**src/rtl/sr_ctrl_pkg.sv**
```systemverilog
// Shared types and constants for the SR latch sequencing controller.
package sr_ctrl_pkg;

    typedef enum logic [2:0] {
        INIT,
        IDLE,
        PULSE,
        SETTLE,
        DONE
    } state_t;

    localparam logic OP_SET   = 1'b1;
    localparam logic OP_RESET = 1'b0;

    localparam logic REQ_A = 1'b0;
    localparam logic REQ_B = 1'b1;

    function automatic int unsigned max2(input int unsigned a, input int unsigned b);
        return (a > b) ? a : b;
    endfunction

endpackage

```
**src/rtl/sr_latch_ctrl_if.sv**
```systemverilog
// Requester-side command handshake for the SR latch controller.
interface sr_latch_ctrl_if #(
    parameter int unsigned IDX_W = 3
);
    logic             a_req;
    logic             a_op;
    logic [IDX_W-1:0] a_idx;
    logic             a_ack;
    logic             b_req;
    logic             b_op;
    logic [IDX_W-1:0] b_idx;
    logic             b_ack;
    logic             err;

    modport master (
        output a_req, a_op, a_idx, b_req, b_op, b_idx,
        input  a_ack, b_ack, err
    );

    modport slave (
        input  a_req, a_op, a_idx, b_req, b_op, b_idx,
        output a_ack, b_ack, err
    );
endinterface

```
**src/rtl/rr_arb2.sv**
```systemverilog
// Two-input round-robin arbiter; the last_grant register lives in the caller.
module rr_arb2
    import sr_ctrl_pkg::*;
(
    input  logic [1:0] req,
    input  logic       enable,
    input  logic       last_grant,
    output logic [1:0] grant_c,
    output logic       next_grant_c
);

    // Single requester always wins; on contention the one not served last wins.
    always_comb begin
        grant_c      = 2'b00;
        next_grant_c = last_grant;
        if (enable) begin
            case (req)
                2'b01: begin
                    grant_c      = 2'b01;
                    next_grant_c = REQ_A;
                end
                2'b10: begin
                    grant_c      = 2'b10;
                    next_grant_c = REQ_B;
                end
                2'b11: begin
                    if (last_grant == REQ_B) begin
                        grant_c      = 2'b01;
                        next_grant_c = REQ_A;
                    end else begin
                        grant_c      = 2'b10;
                        next_grant_c = REQ_B;
                    end
                end
                default: ;
            endcase
        end
    end

endmodule

```
**src/rtl/sr_latch_ctrl.sv**
```systemverilog
// Sequences set/reset pulses onto an external SR latch bank for two requesters.
module sr_latch_ctrl
    import sr_ctrl_pkg::*;
#(
    parameter int unsigned N_BITS     = 6,
    parameter int unsigned IDX_W      = $clog2(N_BITS),
    parameter int unsigned PULSE_CYC  = 2,
    parameter int unsigned SETTLE_CYC = 1
) (
    input  logic              clk,
    input  logic              rst_n,
    sr_latch_ctrl_if.slave    bus,
    output logic [N_BITS-1:0] s,
    output logic [N_BITS-1:0] r,
    output logic [N_BITS-1:0] q_shadow,
    output logic              busy
);

    localparam int unsigned       CNT_W     = $clog2(max2(PULSE_CYC, SETTLE_CYC) + 1);
    localparam logic [CNT_W-1:0]  PULSE_LD  = CNT_W'(PULSE_CYC - 1);
    localparam logic [CNT_W-1:0]  SETTLE_LD = CNT_W'((SETTLE_CYC > 0) ? (SETTLE_CYC - 1) : 0);

    state_t             state;
    logic [CNT_W-1:0]   cnt;
    logic               in_init;
    logic               last_grant;
    logic               cap_op;
    logic               cap_id;
    logic               cap_err;
    logic [IDX_W-1:0]   cap_idx;

    logic [1:0]         grant_c;
    logic               next_grant_c;
    logic               arb_en_c;
    logic               sel_op_c;
    logic               sel_oor_c;
    logic [IDX_W-1:0]   sel_idx_c;
    logic [N_BITS-1:0]  mask_c;

    assign arb_en_c  = (state == IDLE);
    assign sel_op_c  = grant_c[1] ? bus.b_op  : bus.a_op;
    assign sel_idx_c = grant_c[1] ? bus.b_idx : bus.a_idx;
    assign sel_oor_c = (32'(sel_idx_c) >= N_BITS);
    assign mask_c    = N_BITS'(1) << cap_idx;

    rr_arb2 u_arb (
        .req          ({bus.b_req, bus.a_req}),
        .enable       (arb_en_c),
        .last_grant   (last_grant),
        .grant_c      (grant_c),
        .next_grant_c (next_grant_c)
    );

    // Controller FSM; every output is a registered decode of the current state.
    always_ff @(posedge clk or negedge rst_n) begin
        if (!rst_n) begin
            state      <= INIT;
            cnt        <= PULSE_LD;
            in_init    <= 1'b1;
            last_grant <= REQ_B;
            cap_op     <= OP_RESET;
            cap_id     <= REQ_A;
            cap_err    <= 1'b0;
            cap_idx    <= '0;
            s          <= '0;
            r          <= '0;
            q_shadow   <= '0;
            busy       <= 1'b1;
            bus.a_ack  <= 1'b0;
            bus.b_ack  <= 1'b0;
            bus.err    <= 1'b0;
        end else begin
            s         <= '0;
            r         <= '0;
            bus.a_ack <= 1'b0;
            bus.b_ack <= 1'b0;
            bus.err   <= 1'b0;
            busy      <= (state != IDLE);
            case (state)
                INIT: begin
                    r <= '1;
                    if (cnt == '0) begin
                        if (SETTLE_CYC == 0) begin
                            state   <= IDLE;
                            in_init <= 1'b0;
                        end else begin
                            state <= SETTLE;
                            cnt   <= SETTLE_LD;
                        end
                    end else begin
                        cnt <= cnt - CNT_W'(1);
                    end
                end
                IDLE: begin
                    if (|grant_c) begin
                        last_grant <= next_grant_c;
                        cap_op     <= sel_op_c;
                        cap_idx    <= sel_idx_c;
                        cap_id     <= grant_c[1] ? REQ_B : REQ_A;
                        cap_err    <= sel_oor_c;
                        if (sel_oor_c) begin
                            state <= DONE;
                        end else begin
                            state <= PULSE;
                            cnt   <= PULSE_LD;
                        end
                    end
                end
                PULSE: begin
                    case (cap_op)
                        OP_SET:   s <= mask_c;
                        OP_RESET: r <= mask_c;
                        default:  ;
                    endcase
                    if (cnt == '0) begin
                        if (SETTLE_CYC == 0) begin
                            state <= DONE;
                        end else begin
                            state <= SETTLE;
                            cnt   <= SETTLE_LD;
                        end
                    end else begin
                        cnt <= cnt - CNT_W'(1);
                    end
                end
                SETTLE: begin
                    if (cnt == '0) begin
                        state   <= in_init ? IDLE : DONE;
                        in_init <= 1'b0;
                    end else begin
                        cnt <= cnt - CNT_W'(1);
                    end
                end
                DONE: begin
                    if (cap_id == REQ_A) begin
                        bus.a_ack <= 1'b1;
                    end else begin
                        bus.b_ack <= 1'b1;
                    end
                    bus.err <= cap_err;
                    if (!cap_err) begin
                        q_shadow <= (cap_op == OP_SET) ? (q_shadow | mask_c) : (q_shadow & ~mask_c);
                    end
                    state <= IDLE;
                end
                default: begin
                    state <= INIT;
                    cnt   <= PULSE_LD;
                end
            endcase
        end
    end

endmodule

```
**src/flat_wrapper.sv**
```systemverilog
// flat-port wrapper written by rule: the top's interface ports become plain ports
module sr_latch_ctrl_flat import sr_ctrl_pkg::*;
#(
    parameter int unsigned N_BITS     = 6,
    parameter int unsigned IDX_W      = $clog2(N_BITS),
    parameter int unsigned PULSE_CYC  = 2,
    parameter int unsigned SETTLE_CYC = 1
)
  (clk, rst_n, s, r, q_shadow, busy, bus_a_req, bus_a_op, bus_a_idx, bus_b_req, bus_b_op, bus_b_idx, bus_a_ack, bus_b_ack, bus_err);
  sr_latch_ctrl_if #(.IDX_W(IDX_W)) bus_i ();
  input  logic clk;
  input  logic rst_n;
  output logic [N_BITS-1:0] s;
  output logic [N_BITS-1:0] r;
  output logic [N_BITS-1:0] q_shadow;
  output logic busy;
  input wire logic [$bits(bus_i.a_req)-1:0] bus_a_req;
  input wire logic [$bits(bus_i.a_op)-1:0] bus_a_op;
  input wire logic [$bits(bus_i.a_idx)-1:0] bus_a_idx;
  input wire logic [$bits(bus_i.b_req)-1:0] bus_b_req;
  input wire logic [$bits(bus_i.b_op)-1:0] bus_b_op;
  input wire logic [$bits(bus_i.b_idx)-1:0] bus_b_idx;
  output wire logic [$bits(bus_i.a_ack)-1:0] bus_a_ack;
  output wire logic [$bits(bus_i.b_ack)-1:0] bus_b_ack;
  output wire logic [$bits(bus_i.err)-1:0] bus_err;
  assign bus_i.a_req = bus_a_req;
  assign bus_i.a_op = bus_a_op;
  assign bus_i.a_idx = bus_a_idx;
  assign bus_i.b_req = bus_b_req;
  assign bus_i.b_op = bus_b_op;
  assign bus_i.b_idx = bus_b_idx;
  assign bus_a_ack = bus_i.a_ack;
  assign bus_b_ack = bus_i.b_ack;
  assign bus_err = bus_i.err;
  sr_latch_ctrl #(.N_BITS(N_BITS), .IDX_W(IDX_W), .PULSE_CYC(PULSE_CYC), .SETTLE_CYC(SETTLE_CYC)) u_core (.clk(clk), .rst_n(rst_n), .bus(bus_i), .s(s), .r(r), .q_shadow(q_shadow), .busy(busy));
endmodule
```
**config.mk**
```make
export PLATFORM = ihp-sg13g2
export DESIGN_NAME = sr_latch_ctrl_flat
export DESIGN_NICKNAME = d
export VERILOG_FILES = /design/src/rtl/sr_ctrl_pkg.sv /design/src/rtl/sr_latch_ctrl_if.sv /design/src/rtl/rr_arb2.sv /design/src/rtl/sr_latch_ctrl.sv /design/src/flat_wrapper.sv
export SDC_FILE = /design/constraint.sdc
export NUM_CORES = 1
export LEC_CHECK = 0
export BUFFER_PORTS_ARGS = -buffer_cell sg13g2_buf_2
export CORE_UTILIZATION = 40
export CTS_CLUSTER_DIAMETER = 80
export DETAILED_ROUTE_END_ITERATION = 16
export HOLD_SLACK_MARGIN = 0.02
export MAX_ROUTING_LAYER = Metal4
export SYNTH_ARGS = -nofsm -noshare
export SYNTH_HDL_FRONTEND = slang
export SYNTH_SLANG_ARGS = --single-unit
```
**constraint.sdc**
```tcl
create_clock -name clk -period 1.3 [get_ports clk]
set_input_delay 0.13 -clock clk [delete_from_list [all_inputs] [get_ports clk]]
set_output_delay 0.13 -clock clk [all_outputs]
set_load 0.01 [all_outputs]
```
**ihp-sg13g2_excerpts/config.mk**
```make
# Excerpt of ihp-sg13g2/config.mk
# A value set with ?= is a default, which the design's own settings replace.
export DONT_USE_CELLS += \
sg13g2_lgcp_1 \
sg13g2_sighold \
sg13g2_slgcp_1 \
sg13g2_dfrbp_2
export CORE_MARGIN ?= 17.5
export PLACE_DENSITY ?= 0.65
export MIN_ROUTING_LAYER    ?= Metal2
export MAX_ROUTING_LAYER    ?= Metal5
```
**ihp-sg13g2_excerpts/tech.lef**
```lef
# Excerpt of ihp-sg13g2/lef/sg13g2_tech.lef
LAYER Metal2
  TYPE ROUTING ;
  DIRECTION VERTICAL ;
  PITCH 0.48 ;
  WIDTH 0.20 ;
END Metal2
LAYER Metal3
  TYPE ROUTING ;
  DIRECTION HORIZONTAL ;
  PITCH 0.42 ;
  WIDTH 0.20 ;
END Metal3
LAYER Metal4
  TYPE ROUTING ;
  DIRECTION VERTICAL ;
  PITCH 0.48 ;
  WIDTH 0.20 ;
END Metal4
LAYER Metal5
  TYPE ROUTING ;
  DIRECTION HORIZONTAL ;
  PITCH 0.42 ;
  WIDTH 0.20 ;
END Metal5
# Excerpt of ihp-sg13g2/lef/sg13g2_stdcell.lef
SITE CoreSite
  CLASS CORE ;
  SIZE 0.48 BY 3.78 ;
END CoreSite
```
**ihp-sg13g2_excerpts/setRC.tcl**
```tcl
# Excerpt of ihp-sg13g2/setRC.tcl
# kohm/um and pF/um, for estimates until the routed wires are extracted.
set_layer_rc -layer Metal2 -resistance 2.53519E-03 -capacitance 1.69121E-04
set_layer_rc -layer Metal3 -resistance 1.54329E-03 -capacitance 1.82832E-04
set_layer_rc -layer Metal4 -resistance 6.31424E-04 -capacitance 1.66454E-04
set_layer_rc -layer Metal5 -resistance 6.84051E-04 -capacitance 8.57431E-05
set_wire_rc -signal -resistance 2.07259E-03 -capacitance 1.73072E-04
set_wire_rc -clock -resistance 2.48603E-03 -capacitance 1.44812E-04
```
**ihp-sg13g2_excerpts/cells.lib**
```liberty
/* An excerpt, not the whole library; the values are those that the flow read. It holds, for a
   selection of cell families, the type with the most total area after synthesis (run 1). Some cells
   of the worst setup path after synthesis (run 1) are included. Delay tables are given for some
   arcs of that path, cut to the rows and columns near its slews and loads. The other tables are
   samples, cut to their first index points. Other cells, attributes and tables are omitted. */
/* ihp-sg13g2/lib/sg13g2_stdcell_typ_1p20V_25C.lib */
library (sg13g2_stdcell_typ_1p20V_25C) {
  delay_model : table_lookup;
  capacitive_load_unit (1,pf);
  leakage_power_unit : "1pW";
  time_unit : "1ns";
  voltage_unit : "1V";
  input_threshold_pct_fall : 50;
  input_threshold_pct_rise : 50;
  nom_temperature : 25;
  nom_voltage : 1.2;
  output_threshold_pct_fall : 50;
  output_threshold_pct_rise : 50;
  slew_lower_threshold_pct_fall : 20;
  slew_lower_threshold_pct_rise : 20;
  slew_upper_threshold_pct_fall : 80;
  slew_upper_threshold_pct_rise : 80;
  operating_conditions (sg13g2_stdcell_typ_1p20V_25C) {
    process : 1;
    temperature : 25;
    voltage : 1.2;
  }
  power_lut_template (POWER_7x7ds1) {
    variable_1 : input_transition_time;
    variable_2 : total_output_net_capacitance;
  }
  lu_table_template (TIMING_DELAY_7x7ds1) {
    variable_1 : input_net_transition;
    variable_2 : total_output_net_capacitance;
  }
  power_lut_template (passive_POWER_7x1ds1) {
    variable_1 : input_transition_time;
  }
  cell (sg13g2_a21oi_1) {
    area : 9.072;
    cell_leakage_power : 114.477;
    pin (Y) {
      direction : "output";
      function : "!((A1*A2)+B1)";
      max_capacitance : 0.3;
    }
    pin (A1) {
      direction : "input";
      capacitance : 0.00301392;
      rise_capacitance : 0.00298592;
      fall_capacitance : 0.00304192;
    }
    pin (A2) {
      direction : "input";
      capacitance : 0.00304949;
      rise_capacitance : 0.00309582;
      fall_capacitance : 0.00300316;
    }
    pin (B1) {
      direction : "input";
      capacitance : 0.00287829;
      rise_capacitance : 0.0029488;
      fall_capacitance : 0.00280779;
    }
  }
  cell (sg13g2_and4_1) {
    area : 14.5152;
    pin (X) {
      direction : "output";
      function : "(A*B*C*D)";
      max_capacitance : 0.3;
      timing () {
        related_pin : "C";
        timing_sense : positive_unate;
        timing_type : combinational;
        cell_rise (TIMING_DELAY_7x7ds1) {
          index_1 ("0.0186, 0.0966");
          index_2 ("0.001, 0.0234");
          values ( \
            "0.135677, 0.218892", \
            "0.163985, 0.247489" \
          );
        }
      }
    }
    pin (A) {
      direction : "input";
      capacitance : 0.00236977;
      rise_capacitance : 0.0023564;
      fall_capacitance : 0.00238314;
    }
    pin (B) {
      direction : "input";
      capacitance : 0.00249579;
      rise_capacitance : 0.00253026;
      fall_capacitance : 0.00246131;
    }
    pin (C) {
      direction : "input";
      capacitance : 0.00249119;
      rise_capacitance : 0.00253497;
      fall_capacitance : 0.00244741;
    }
    pin (D) {
      direction : "input";
      capacitance : 0.00249915;
      rise_capacitance : 0.00255237;
      fall_capacitance : 0.00244592;
    }
  }
  cell (sg13g2_buf_16) {
    area : 45.36;
    pin (X) {
      direction : "output";
      function : "A";
      max_capacitance : 4.8;
      timing () {
        related_pin : "A";
        timing_sense : positive_unate;
        timing_type : combinational;
        cell_rise (TIMING_DELAY_7x7ds1) {
          index_1 ("0.0186, 0.0966, 0.174");
          index_2 ("0.001, 0.3744");
          values ( \
            "0.0559696, 0.129942", \
            "0.09361, 0.168776", \
            "0.118026, 0.195208" \
          );
        }
      }
    }
    pin (A) {
      direction : "input";
      capacitance : 0.0170499;
      rise_capacitance : 0.0173358;
      fall_capacitance : 0.016764;
    }
  }
  cell (sg13g2_dfrbpq_1) {
    area : 48.9888;
    cell_leakage_power : 510.516;
    pin (Q) {
      direction : "output";
      function : "IQ";
      max_capacitance : 0.3;
      timing () {
        related_pin : "CLK";
        timing_sense : non_unate;
        timing_type : rising_edge;
        cell_rise (TIMING_DELAY_7x7ds1) {
          index_1 ("0.0186, 0.0966");
          index_2 ("0.001, 0.0234, 0.039");
          values ( \
            "0.156312, 0.221556, 0.264872", \
            "0.193883, 0.259702, 0.303134" \
          );
        }
      }
    }
    pin (CLK) {
      direction : "input";
      capacitance : 0.00276968;
      rise_capacitance : 0.00296935;
      fall_capacitance : 0.00253673;
      internal_power () {
        rise_power (passive_POWER_7x1ds1) {
          index_1 ("0.0186, 0.0966, 0.174");
          values ( \
            "0.0110468, 0.0106605, 0.0106869" \
          );
        }
      }
    }
    pin (D) {
      direction : "input";
      capacitance : 0.00141962;
      rise_capacitance : 0.00140953;
      fall_capacitance : 0.00142972;
    }
    pin (RESET_B) {
      direction : "input";
      capacitance : 0.00508666;
      rise_capacitance : 0.00509659;
      fall_capacitance : 0.00507838;
    }
    ff (IQ,IQN) {
      clear : "RESET_B'";
      clocked_on : "CLK";
      next_state : "D";
    }
  }
  cell (sg13g2_mux2_1) {
    area : 18.144;
    cell_leakage_power : 246.339;
    pin (X) {
      direction : "output";
      function : "(!S*A0)+(S*A1)";
      max_capacitance : 0.3;
      internal_power () {
        related_pin : "S";
        rise_power (POWER_7x7ds1) {
          index_1 ("0.0186, 0.0966, 0.174");
          index_2 ("0.001, 0.0234, 0.039");
          values ( \
            "0.00907677, 0.00945737, 0.00948487", \
            "0.00898543, 0.00934673, 0.00940513", \
            "0.00895423, 0.00924473, 0.00930633" \
          );
        }
      }
    }
    pin (A0) {
      direction : "input";
      capacitance : 0.00278055;
      rise_capacitance : 0.00282301;
      fall_capacitance : 0.00273808;
    }
    pin (A1) {
      direction : "input";
      capacitance : 0.00288461;
      rise_capacitance : 0.0029269;
      fall_capacitance : 0.00284232;
    }
    pin (S) {
      direction : "input";
      capacitance : 0.00505031;
      rise_capacitance : 0.00509659;
      fall_capacitance : 0.00500403;
    }
  }
  cell (sg13g2_nor2_1) {
    area : 7.2576;
    cell_leakage_power : 82.9235;
    pin (Y) {
      direction : "output";
      function : "!(A+B)";
      max_capacitance : 0.3;
    }
    pin (A) {
      direction : "input";
      capacitance : 0.00304068;
      rise_capacitance : 0.00301218;
      fall_capacitance : 0.00306918;
    }
    pin (B) {
      direction : "input";
      capacitance : 0.00291906;
      rise_capacitance : 0.00299277;
      fall_capacitance : 0.00284534;
    }
  }
  cell (sg13g2_nor2b_2) {
    area : 12.7008;
    pin (Y) {
      direction : "output";
      function : "!(A+!B_N)";
      max_capacitance : 0.6;
      timing () {
        related_pin : "B_N";
        timing_sense : positive_unate;
        timing_type : combinational;
        cell_rise (TIMING_DELAY_7x7ds1) {
          index_1 ("0.0186, 0.0966");
          index_2 ("0.001, 0.0468");
          values ( \
            "0.0785573, 0.213982", \
            "0.116584, 0.252127" \
          );
        }
      }
    }
    pin (A) {
      direction : "input";
      capacitance : 0.00567165;
      rise_capacitance : 0.00582798;
      fall_capacitance : 0.00551533;
    }
    pin (B_N) {
      direction : "input";
      capacitance : 0.00268047;
      rise_capacitance : 0.00272502;
      fall_capacitance : 0.00263592;
    }
  }
}
```
==> Use of the excerpt's cells after synthesis (run 1) <==
{ "synth_cells_by_type": {"columns": ["cell", "count", "area_um2"], "rows": [
  ["dfrbpq_1", 35, 1714.6],
  ["mux2_1", 12, 217.7],
  ["nor2_1", 20, 145.2],
  ["a21oi_1", 9, 81.6],
  ["buf_16", 1, 45.4],
  ["and4_1", 1, 14.5],
  ["nor2b_2", 1, 12.7],
  ["types not in the excerpt (19)", 73, 720.2],
  ["total", 152, 2951.9]
]} }

==> Worst setup path after synthesis (run 1), arc by arc <==
No wires, ideal clock.
{ "synth_path_start": {"path_type": "register to register", "launch_clock_arrival_ns": 0.0000} }
{ "synth_arcs": {"columns": ["cell", "pins", "edges", "in_slew_ns", "fanout", "load_pF", "cell_delay_ns", "t_out_ns"], "rows": [
  ["dfrbpq_1", "CLK->Q", "rise->rise", 0.0000, 1, 0.0173, 0.1948, 0.1948],
  ["buf_16", "A->X", "rise->rise", 0.0798, 10, 0.0287, 0.0911, 0.2859],
  ["nor2b_2", "B_N->Y", "rise->rise", 0.0240, 5, 0.0148, 0.1220, 0.4079],
  ["and4_1", "C->X", "rise->rise", 0.0874, 1, 0.0087, 0.1894, 0.5972],
  ["buf_8", "A->X", "rise->rise", 0.0608, 7, 0.0242, 0.0855, 0.6828],
  ["mux2_2", "S->X", "rise->fall", 0.0275, 1, 0.0028, 0.1669, 0.8497],
  ["mux2_1", "A1->X", "fall->fall", 0.0361, 1, 0.0014, 0.1056, 0.9552]
]} }
{ "synth_path_end": {"arrival_time_ns": 0.9552, "t_required_ns": 1.1780, "path_slack_ns": 0.2227} }

==> run_results.csv, run 1 <==
group,metric,value,unit
run_status,status,"complete, no violations",
floorplan,die_y,121,um
floorplan,die_area,14600,um^2
synth,ys_warn_count,1,
global_routing,grt_overflow,0,
route,wl_metal4,59,um
clocking,insertion_delay,0.22,ns
final_layout,final_cells,202,
synth,ys_types,26,
sta,drv_fanout,0,
final_layout,antennaDiodeCount,0,
placement,dpl_cell_area,3200,um^2
final_layout,syn_to_final_growth,13.7,%
synth,synthCells,152,
route,ant_nets,0,
placement,dp_hpwl,3760,um
clocking,cts-root-buf,"buf_4",
sta,final.period_utilization,0.910,
final_layout,final_common_cell,"dfrbpq_1",
route,drc,0,
clocking,clk_pin_slew,0.04,ns
route,first_pass_iters,4,
clocking,cts_max_level,3,
global_routing,grt_usage,0.0689,
placement,place_congestion,0.589,
setup_path,critPathCaptureType,"flop",
clocking,clockBufferDepth,2,
synth,synth_top_area_cell,"dfrbpq_1",
route,wirelength,4820,um
global_routing,grt_pass1_vias,1249,
route,routedWlPerCell,23.9,um
min_path,hold_path_class,"in2reg",
setup_path,cp.required,1.41,ns
route,viasPerCell,6.07,
final_layout,final_layout_size_suffix_gt1_frac,0.243,
global_routing,grt_max_degree,9,
synth,syn_avg_cell_area,19.4,um^2
sta,fin_ws,0.117,ns
synth,ys_seq_area_frac,0.581,
sta,tns,0,ns
final_layout,finalNetCount,211,
setup_path,path_class,"reg2reg",
sta,relSlewSlack,0.904,
sta,hold_viol,0,
synth,synth_top_area_frac,0.581,
floorplan,fp.dieW,121,um
setup_path,path_cells,"buf_1 -> nor2b_2 -> nor3_1 -> nor2_1 -> mux2_2 -> a21o_1",
route,metal3_length,2140,um
pwr,power,3.52,mW
setup_path,crit_arrival,1.29,ns
clocking,postCtsSetupBuffers,0,
final_layout,final_cell_mix,"35 x dfrbpq_1, 33 x buf_2, 20 x nor2_1, 12 x mux2_1",
synth,synth_seq_cells,35,
route,routedLengthmetal2,2610,um
synth,synth_area_leaders,"dfrbpq_1 58%, mux2_1 7.4%, nor2_1 4.9%",
flow_run,drv_cap,0,
floorplan,taps,0,
clocking,postCtsHoldBufs,0,
setup_path,cpPeakStageDelay,0.23,ns
sta,fmax,845,MHz
sta,tightest_slew,0.241,ns
setup_path,cp-start-kind,"flop",
setup_path,critPathMaxFanout,6,
floorplan,start_util,0.415,
clocking,cts_buffers,9,
clocking,cts_tree,"done",
placement,portBuffers,33,
sta,clock_skew,0.00489,ns
global_routing,antenna_found_initial,0,
sta,rsz0062_at_grt,"no",
route,drt_iter0_markers,67,
setup_path,cpMaxStageDelayCell,"dfrbpq_1",
pwr,peakVddDrop,13.0,mV
placement,post-place-ws,0.131,ns
pwr,leakagePower,248,nW
sta,period_minus_slack,1.18,ns
global_routing,grt_pass1_wl,7600,um
synth,netlist_area,2950,um^2
pwr,powerDensity,1050,nW/um^2
sta,slew_viol_final,0,
floorplan,boundaryPins,34,
sta,setup_viol,0,
floorplan,core_area,7110,um^2
synth,synthesis.nets,164,
floorplan,rows,22,
route,vias,1226,
final_layout,postLayoutCellArea,3360,um^2
placement,numPlacedInstances,188,
clocking,numClockSinks,35,
[layout make-up]
| class | instances | area (um^2) |
|---|---|---|
| clock buffer | 9 | 131 |
| clock inverter | 5 | 27.2 |
| fill | 431 | 3750 |
| inverter | 6 | 32.7 |
| multi-input combinational | 105 | 1090 |
| sequential | 35 | 1710 |
| timing repair buffer | 42 | 365 |
[where the power goes]
| group | switching [mW] | internal (mW) |
|---|---|---|
| combinational | 0.486 | 0.455 |
| clock | 0.246 | 0.265 |
| sequential | 0.158 | 1.91 |
| total | 0.890 | 2.63 |
[cells by family (layout without fill, tap and decap cells)]
| family | count (synthesis) | after routing | synth area share |
|---|---|---|---|
| flip-flops | 35 | 35 | 0.581 |
| multiplexers | 15 | 15 | 0.0940 |
| AO/OA/AOI/OAI | 20 | 20 | 0.0682 |
| AND/OR/NAND/NOR | 70 | 70 | 0.205 |
| buffers and inverters | 12 | 62 | 0.0522 |
[routing by layer]
layer   GRT usage  vias up  share of wire
Metal1          -      638              -
Metal2      0.127      572           0.54
Metal3     0.0772       16           0.44
Metal4          0        0          0.012
Metal5          -        -              0
[flip-flops by register name (all words and copies together) (netlist names), 2 cells and up]
register         count
u_core.q_shadow      6
u_core.r             6
u_core.s             6
u_core.cap_idx       3
u_core.state         3
u_core.cnt           2
[critical path, delay by kind of cell (launching register included)]
kind / cells / cell delay, ns
mux: 1 / 0.22
simple gates: 3 / 0.36
compound gates: 1 / 0.11
buf+inv: 1 / 0.15
flops: 1 / 0.23
[repair_timing]
item	4_1_cts	5_1_grt
endpoints found under the setup margin	0	1
resized for setup	0	1
hold endpoints to repair	0	0
[metrics by stage]
step	hold slack, ns	util
floorplan	0.227	-
global placement	0.282	0.450
detailed placement	0.294	0.450
CTS	0.0889	0.472
global route	0.0820	0.472
finish	0.101	0.472
[worst paths after layout]
| check | slack, ns | to | cells after the start | startpoint |
|---|---|---|---|---|
| max reg2reg | 0.12 | u_core.state[0]$_DFFE_PN0P_ | 6 | u_core.state[0]$_DFFE_PN0P_ |
| min reg2reg | 0.30 | u_core.bus.a_ack$_DFF_PN0_ | 1 | u_core.cap_id$_DFFE_PN0P_ |
| max in group asynchronous | 0.77 | u_core.q_shadow[1]$_DFFE_PN0P_ | 3 | rst_n |
| min | 0.10 | u_core.cap_op$_DFFE_PN0P_ | 3 | bus_a_op |
| max | 0.12 | u_core.state[0]$_DFFE_PN0P_ | 6 | u_core.state[0]$_DFFE_PN0P_ |
| min in group asynchronous | 0.15 | u_core.s[0]$_DFF_PN0_ | 1 | rst_n |
[cell usage after synthesis]
master and number:
dfrbpq_1 35, nor2_1 20, mux2_1 12, nand2_1 11, a21oi_1 9, and2_1 9
nand2b_1 9, inv_1 6, nor3_1 6, nor2b_1 5, a22oi_1 4, o21ai_1 4
mux2_2 3, nand3_1 3, a21o_1 2, buf_1 2, buf_8 2, nand4_1 2
a221oi_1 1, and4_1 1, buf_16 1, buf_4 1, nand3b_1 1, nor2b_2 1
nor3_2 1, or2_2 1
Power figures use the tool's default switching activity.
==> run 2: changes to the inputs <==
==> constraint.sdc (replaced) <==
create_clock -name clk -period 1.3 [get_ports clk]
set_input_delay 0.325 -clock clk [delete_from_list [all_inputs] [get_ports clk]]
set_output_delay 0.325 -clock clk [all_outputs]
set_load 0.01 [all_outputs]
==> run 2 against run 1 <==
Against the previous run: routed wire length increased by 2.3%; clock power rose by 1%; clock skew hardly changed; critical endpoint unchanged; hold slack gained 0.19 ns; combinational power up 1%; worst setup slack gained 0.072 ns; via count shrank 2.4%; first-iteration DRC count increased by 6.0%; flip-flop and latch count unchanged.
==> run_results.csv, run 2 (same netlist as run 1, synthesis figures left out) <==
group,metric,value,unit
placement,numPlacedInstances,192,
route,drc,0,
min_path,whs_endpoint,"u_core.bus.a_ack$_DFF_PN0_",
sta,clock_skew,0.00517,ns
route,drt_iter0_markers,71,
pwr,switching_share,0.254,
sta,fin_ws,0.189,ns
pwr,power,3.53,mW
sta,tightest_slew,0.227,ns
route,routedWlPerCell,23.9,um
global_routing,grt_pass1_wl,8030,um
sta,hold_viol,0,
flow_run,drv_cap,0,
placement,dp_hpwl,3810,um
final_layout,postLayoutCellArea,3380,um^2
clocking,clockBufferDepth,2,
setup_path,cpMaxStageDelayCell,"dfrbpq_1",
setup_path,path_cells,"buf_1 -> nor2b_1 -> nor3_1 -> nor2_1 -> mux2_2 -> a21o_1",
route,wl_metal4,91,um
global_routing,antenna_found_initial,0,
setup_path,critPathCaptureType,"flop",
setup_path,critPathMaxFanout,7,
setup_path,cp.required,1.41,ns
clocking,cts_buffers,9,
sta,tns,0,ns
final_layout,final_cell_mix,"35 x dfrbpq_1, 33 x buf_2, 20 x nor2_1, 13 x buf_1, 12 x mux2_1",
setup_path,reg2reg_depth,6,
setup_path,cp-start-kind,"flop",
sta,setup_viol,0,
route,first_pass_iters,4,
route,vias,1197,
route,wirelength,4930,um
pwr,powerDensity,1050,nW/um^2
route,viasPerCell,5.81,
min_path,holdPathStages,1,
final_layout,final_cells,206,
final_layout,antennaDiodeCount,0,
setup_path,r2r_slack,0.19,ns
clocking,insertion_delay,0.22,ns
sta,slew_viol_final,0,
sta,final.period_utilization,0.855,
floorplan,rows,22,
floorplan,boundaryPins,34,
clocking,cts_tree,"done",
pwr,seqPwrFrac,0.585,
final_layout,top_regs,"u_core.q_shadow x6, u_core.r x6, u_core.s x6",
min_path,min_from,"u_core.cap_id$_DFFE_PN0P_",
floorplan,start_util,0.415,
clocking,postCtsHoldBufs,0,
setup_path,critical-path-top-delay-family,"simple AND/OR/NAND/NOR gates",
final_layout,syn_to_final_growth,14.6,%
floorplan,die_area,14600,um^2
setup_path,crit_arrival,1.22,ns
global_routing,grt_max_degree,9,
setup_path,path_class,"reg2reg",
clocking,cts-root-buf,"buf_4",
global_routing,grt_pass1_vias,1268,
route,routedLengthmetal2,2690,um
floorplan,taps,0,
setup_path,r2r_end,"u_core.state[0]$_DFFE_PN0P_",
clocking,cts_max_level,3,
sta,fmax,900,MHz
min_path,hold_path_class,"reg2reg",
sta,period_minus_slack,1.11,ns
global_routing,grt_usage,0.0714,
clocking,numClockSinks,35,
run_status,status,"complete, no violations",
route,metal3_length,2150,um
pwr,switchingPower,0.899,mW
placement,portBuffers,33,
pwr,peakVddDrop,13.8,mV
sta,drv_fanout,0,
placement,place_congestion,0.599,
pwr,leakagePower,250,nW
pwr,power_frac_clock,0.146,
final_layout,final_common_cell,"dfrbpq_1",
setup_path,timing.rr.start,"u_core.state[0]$_DFFE_PN0P_",
clocking,ctsResizeCount,0,
pwr,combPwrFrac,0.269,
pwr,p_int,2.64,mW
clocking,clk_pin_slew,0.04,ns
floorplan,core_area,7110,um^2
global_routing,grt_overflow,0,
sta,relSlewSlack,0.909,
floorplan,fp.dieW,121,um
sta,rsz0062_at_grt,"no",
final_layout,finalNetCount,215,
route,ant_nets,0,
setup_path,cp.buffers_inverters,1,
floorplan,die_y,121,um
setup_path,cpPeakStageDelay,0.21,ns
final_layout,final_layout_size_suffix_gt1_frac,0.233,
placement,dpl_cell_area,3220,um^2
placement,post-place-ws,0.143,ns
clocking,postCtsSetupBuffers,0,
run 2: cell count changes in the layout (fill, tap and decap cells not counted):
| cell | previous run | this run |
|---|---|---|
| buf_1 | 9 | 13 |
| nor2b_2 | 2 | 1 |
| nor2b_1 | 4 | 5 |
run 2: worst max-delay path by stage:
| stage | from | endpoint | slack [ns] | cells after the start |
|---|---|---|---|---|
| after floorplan | bus_a_req | u_core.state[0]$_DFFE_PN0P_ | 0.21 | 5 |
| after global placement | bus_a_req | u_core.state[1]$_DFFE_PN0P_ | 0.17 | 6 |
| after detailed placement | bus_a_req | u_core.state[1]$_DFFE_PN0P_ | 0.14 | 6 |
| after CTS | u_core.state[0]$_DFFE_PN0P_ | u_core.state[0]$_DFFE_PN0P_ | 0.18 | 6 |
| after global routing | u_core.state[0]$_DFFE_PN0P_ | u_core.state[1]$_DFFE_PN0P_ | 0.08 | 5 |
| final | u_core.state[0]$_DFFE_PN0P_ | u_core.state[0]$_DFFE_PN0P_ | 0.19 | 6 |
run 2: power by group through the flow:
stage | logic [mW] | clock network [mW] | registers (mW)
final | 0.950 | 0.517 | 2.07
after floorplan | 0.756 | 0 | 2.07
after CTS | 0.954 | 0.542 | 2.07
after detailed placement | 0.948 | 0 | 2.09
after global placement | 0.922 | 0 | 2.08
after global routing | 1.05 | 0.588 | 2.11
run 2: routing by layer:
layer / vias up / track usage / share of wire
Metal5: - / - / 0
Metal4: 0 / 0 / 0.018
Metal3: 21 / 0.0804 / 0.44
Metal2: 529 / 0.131 / 0.55
Metal1: 647 / - / -
run 2: area by class of cell:
class	instances	area, um^2
fillers	423	3720
flip-flops and latches	35	1710
multi-input cells	105	1080
repair buffers	46	394
clock buffers	9	131
inverters	6	32.7
clock inverters	5	27.2
run 2: worst register-to-register path, delay by kind of cell, from the launching register on:
kind / cells / stage delay [ns]
muxes: 1 / 0.20
buffers and inverters: 1 / 0.15
AOI/OAI and AO/OA: 1 / 0.11
and+or+nand+nor: 3 / 0.33
DFF: 1 / 0.21
run 2: metrics by stage:
| step | hold slack [ns] | util |
|---|---|---|
| after CTS | 0.285 | 0.476 |
| after global placement | 0.281 | 0.454 |
| after global routing | 0.278 | 0.476 |
| after detailed placement | 0.282 | 0.454 |
| final | 0.288 | 0.476 |
| after floorplan | 0.241 | - |
==> run 3: changes to the inputs <==
Clock period 1.3 ns to 1.4 ns, I/O delays scaled along.
==> run 3 against run 2 <==
Against the previous run: via count grew 1.8%; sequential power fell by 7%; flip-flop and latch count did not move; cell count decreased by 0.49%; die area unchanged; global-route usage is 0.19 points lower; sequential share of layout area increased by 0.11 points; count of clock-buffer cells in the layout stayed put; non-clock buffer count down 1; final area fell by 0.21%; critical path depth is the same; critical path type unchanged; highest routed layer unchanged.
==> run_results.csv, run 3 (same netlist as run 1, synthesis figures left out) <==
group,metric,value,unit
sta,relSlewSlack,0.908,
clocking,clk_pin_slew,0.04,ns
final_layout,final_layout_size_suffix_gt1_frac,0.234,
sta,hold_viol,0,
floorplan,start_util,0.415,
sta,final.period_utilization,0.810,
run_status,status,"complete, no violations",
clocking,clockBufferDepth,2,
sta,period_minus_slack,1.13,ns
final_layout,syn_to_final_growth,14.3,%
flow_run,drv_cap,0,
setup_path,critPathCaptureType,"flop",
route,routedWlPerCell,23.9,um
setup_path,crit_arrival,1.24,ns
placement,dpl_cell_area,3220,um^2
sta,tns,0,ns
clocking,cts_max_level,3,
clocking,cts_buffers,9,
floorplan,rows,22,
global_routing,grt_busiest_layer,"Metal2",
floorplan,boundaryPins,34,
clocking,cts_tree,"done",
placement,portBuffers,33,
clocking,numClockSinks,35,
floorplan,die_y,121,um
clocking,cts-root-buf,"buf_4",
final_layout,antennaDiodeCount,0,
setup_path,path_class,"reg2reg",
route,viasPerCell,5.94,
clocking,ctsResizeCount,0,
floorplan,taps,0,
sta,clock_skew,0.00511,ns
sta,fmax,882,MHz
clocking,postCtsSetupBuffers,0,
final_layout,final_cell_mix,"35 x dfrbpq_1, 33 x buf_2, 20 x nor2_1, 12 x mux2_1, 12 x buf_1",
global_routing,antenna_found_initial,0,
clocking,insertion_delay,0.22,ns
global_routing,grt_max_degree,9,
sta,rsz0062_at_grt,"no",
route,wirelength,4910,um
sta,setup_viol,0,
setup_path,critPathMaxFanout,7,
final_layout,fillerInstances,418,
setup_path,cp.required,1.51,ns
global_routing,grt_pass1_wl,7870,um
final_layout,fin_util,0.475,
setup_path,cp-start-kind,"flop",
pwr,powerDensity,972,nW/um^2
route,drc,0,
global_routing,grt_use_metal2,0.129,
placement,dp_hpwl,3830,um
sta,drv_fanout,0,
global_routing,grt_usage,0.0696,
global_routing,metal3_usage,0.0774,
route,drt_iter0_markers,59,
route,vias,1218,
final_layout,top_regs,"u_core.q_shadow x6, u_core.r x6, u_core.s x6",
pwr,leakagePower,249,nW
sta,hold_slack,0.288,ns
min_path,hold_path_class,"reg2reg",
floorplan,die_area,14600,um^2
route,first_pass_iters,4,
clocking,postCtsHoldBufs,0,
final_layout,postLayoutCellArea,3370,um^2
placement,place_congestion,0.614,
floorplan,fp.dieW,121,um
final_layout,finalNetCount,214,
sta,slew_viol_final,0,
sta,tightest_slew,0.230,ns
route,ant_nets,0,
floorplan,core_area,7110,um^2
global_routing,use_metal4,0,
global_routing,grt_pass1_vias,1265,
final_layout,final_common_cell,"dfrbpq_1",
global_routing,grt_overflow,0,
pwr,power,3.28,mW
pwr,peakVddDrop,6.70,mV
## run 3: cell count changes in the layout (fill, tap and decap cells not counted), sizes merged
cell  previous run  this run
buf             55        54
## run 3: final timing paths
path,start,slack (ns),cells past startpoint,to
worst max-delay path,u_core.state[0]$_DFFE_PN0P_,0.27,6,u_core.state[0]$_DFFE_PN0P_
worst min-delay path,u_core.cap_id$_DFFE_PN0P_,0.29,1,u_core.bus.a_ack$_DFF_PN0_
worst max register to register,u_core.state[0]$_DFFE_PN0P_,0.27,6,u_core.state[0]$_DFFE_PN0P_
worst min register to register,u_core.cap_id$_DFFE_PN0P_,0.29,1,u_core.bus.a_ack$_DFF_PN0_
max in group asynchronous,rst_n,0.68,3,u_core.s[4]$_DFF_PN0_
min in group asynchronous,rst_n,0.36,1,u_core.bus.b_ack$_DFF_PN0_
## run 3: per-layer routing
layer	wire length (um)	vias up
Metal5	0	-
Metal2	2670	548
Metal3	2120	30
Metal4	121	0
Metal1	-	640
## run 3: critical path, cell delays in order, from the launching register on
cell and delay [ns]:
dfrbpq_1 0.21, buf_1 0.16, nor2b_1 0.18, nor3_1 0.06, nor2_1 0.10, mux2_2 0.20, a21o_1 0.11
## run 3: final cells by class
cell class	count	area (um^2)	area share
Sequential cell	35	1710	0.508
Timing Repair Buffer	45	386	0.115
Inverter	6	32.7	0.00968
Clock buffer	9	131	0.0387
Clock inverter	5	27.2	0.00806
Multi-Input combinational cell	105	1080	0.321
## run 3: power by group
| part | switching [mW] | internal [mW] |
|---|---|---|
| registers | 0.144 | 1.78 |
| clock network | 0.222 | 0.246 |
| logic | 0.466 | 0.425 |
## run 3: per-stage QoR
stage / std cells / setup WS, ns
floorplan: 152 / 0.284
global placement: 191 / 0.219
detailed placement: 191 / 0.181
CTS: 205 / 0.280
global route: 205 / 0.146
finish: 205 / 0.267
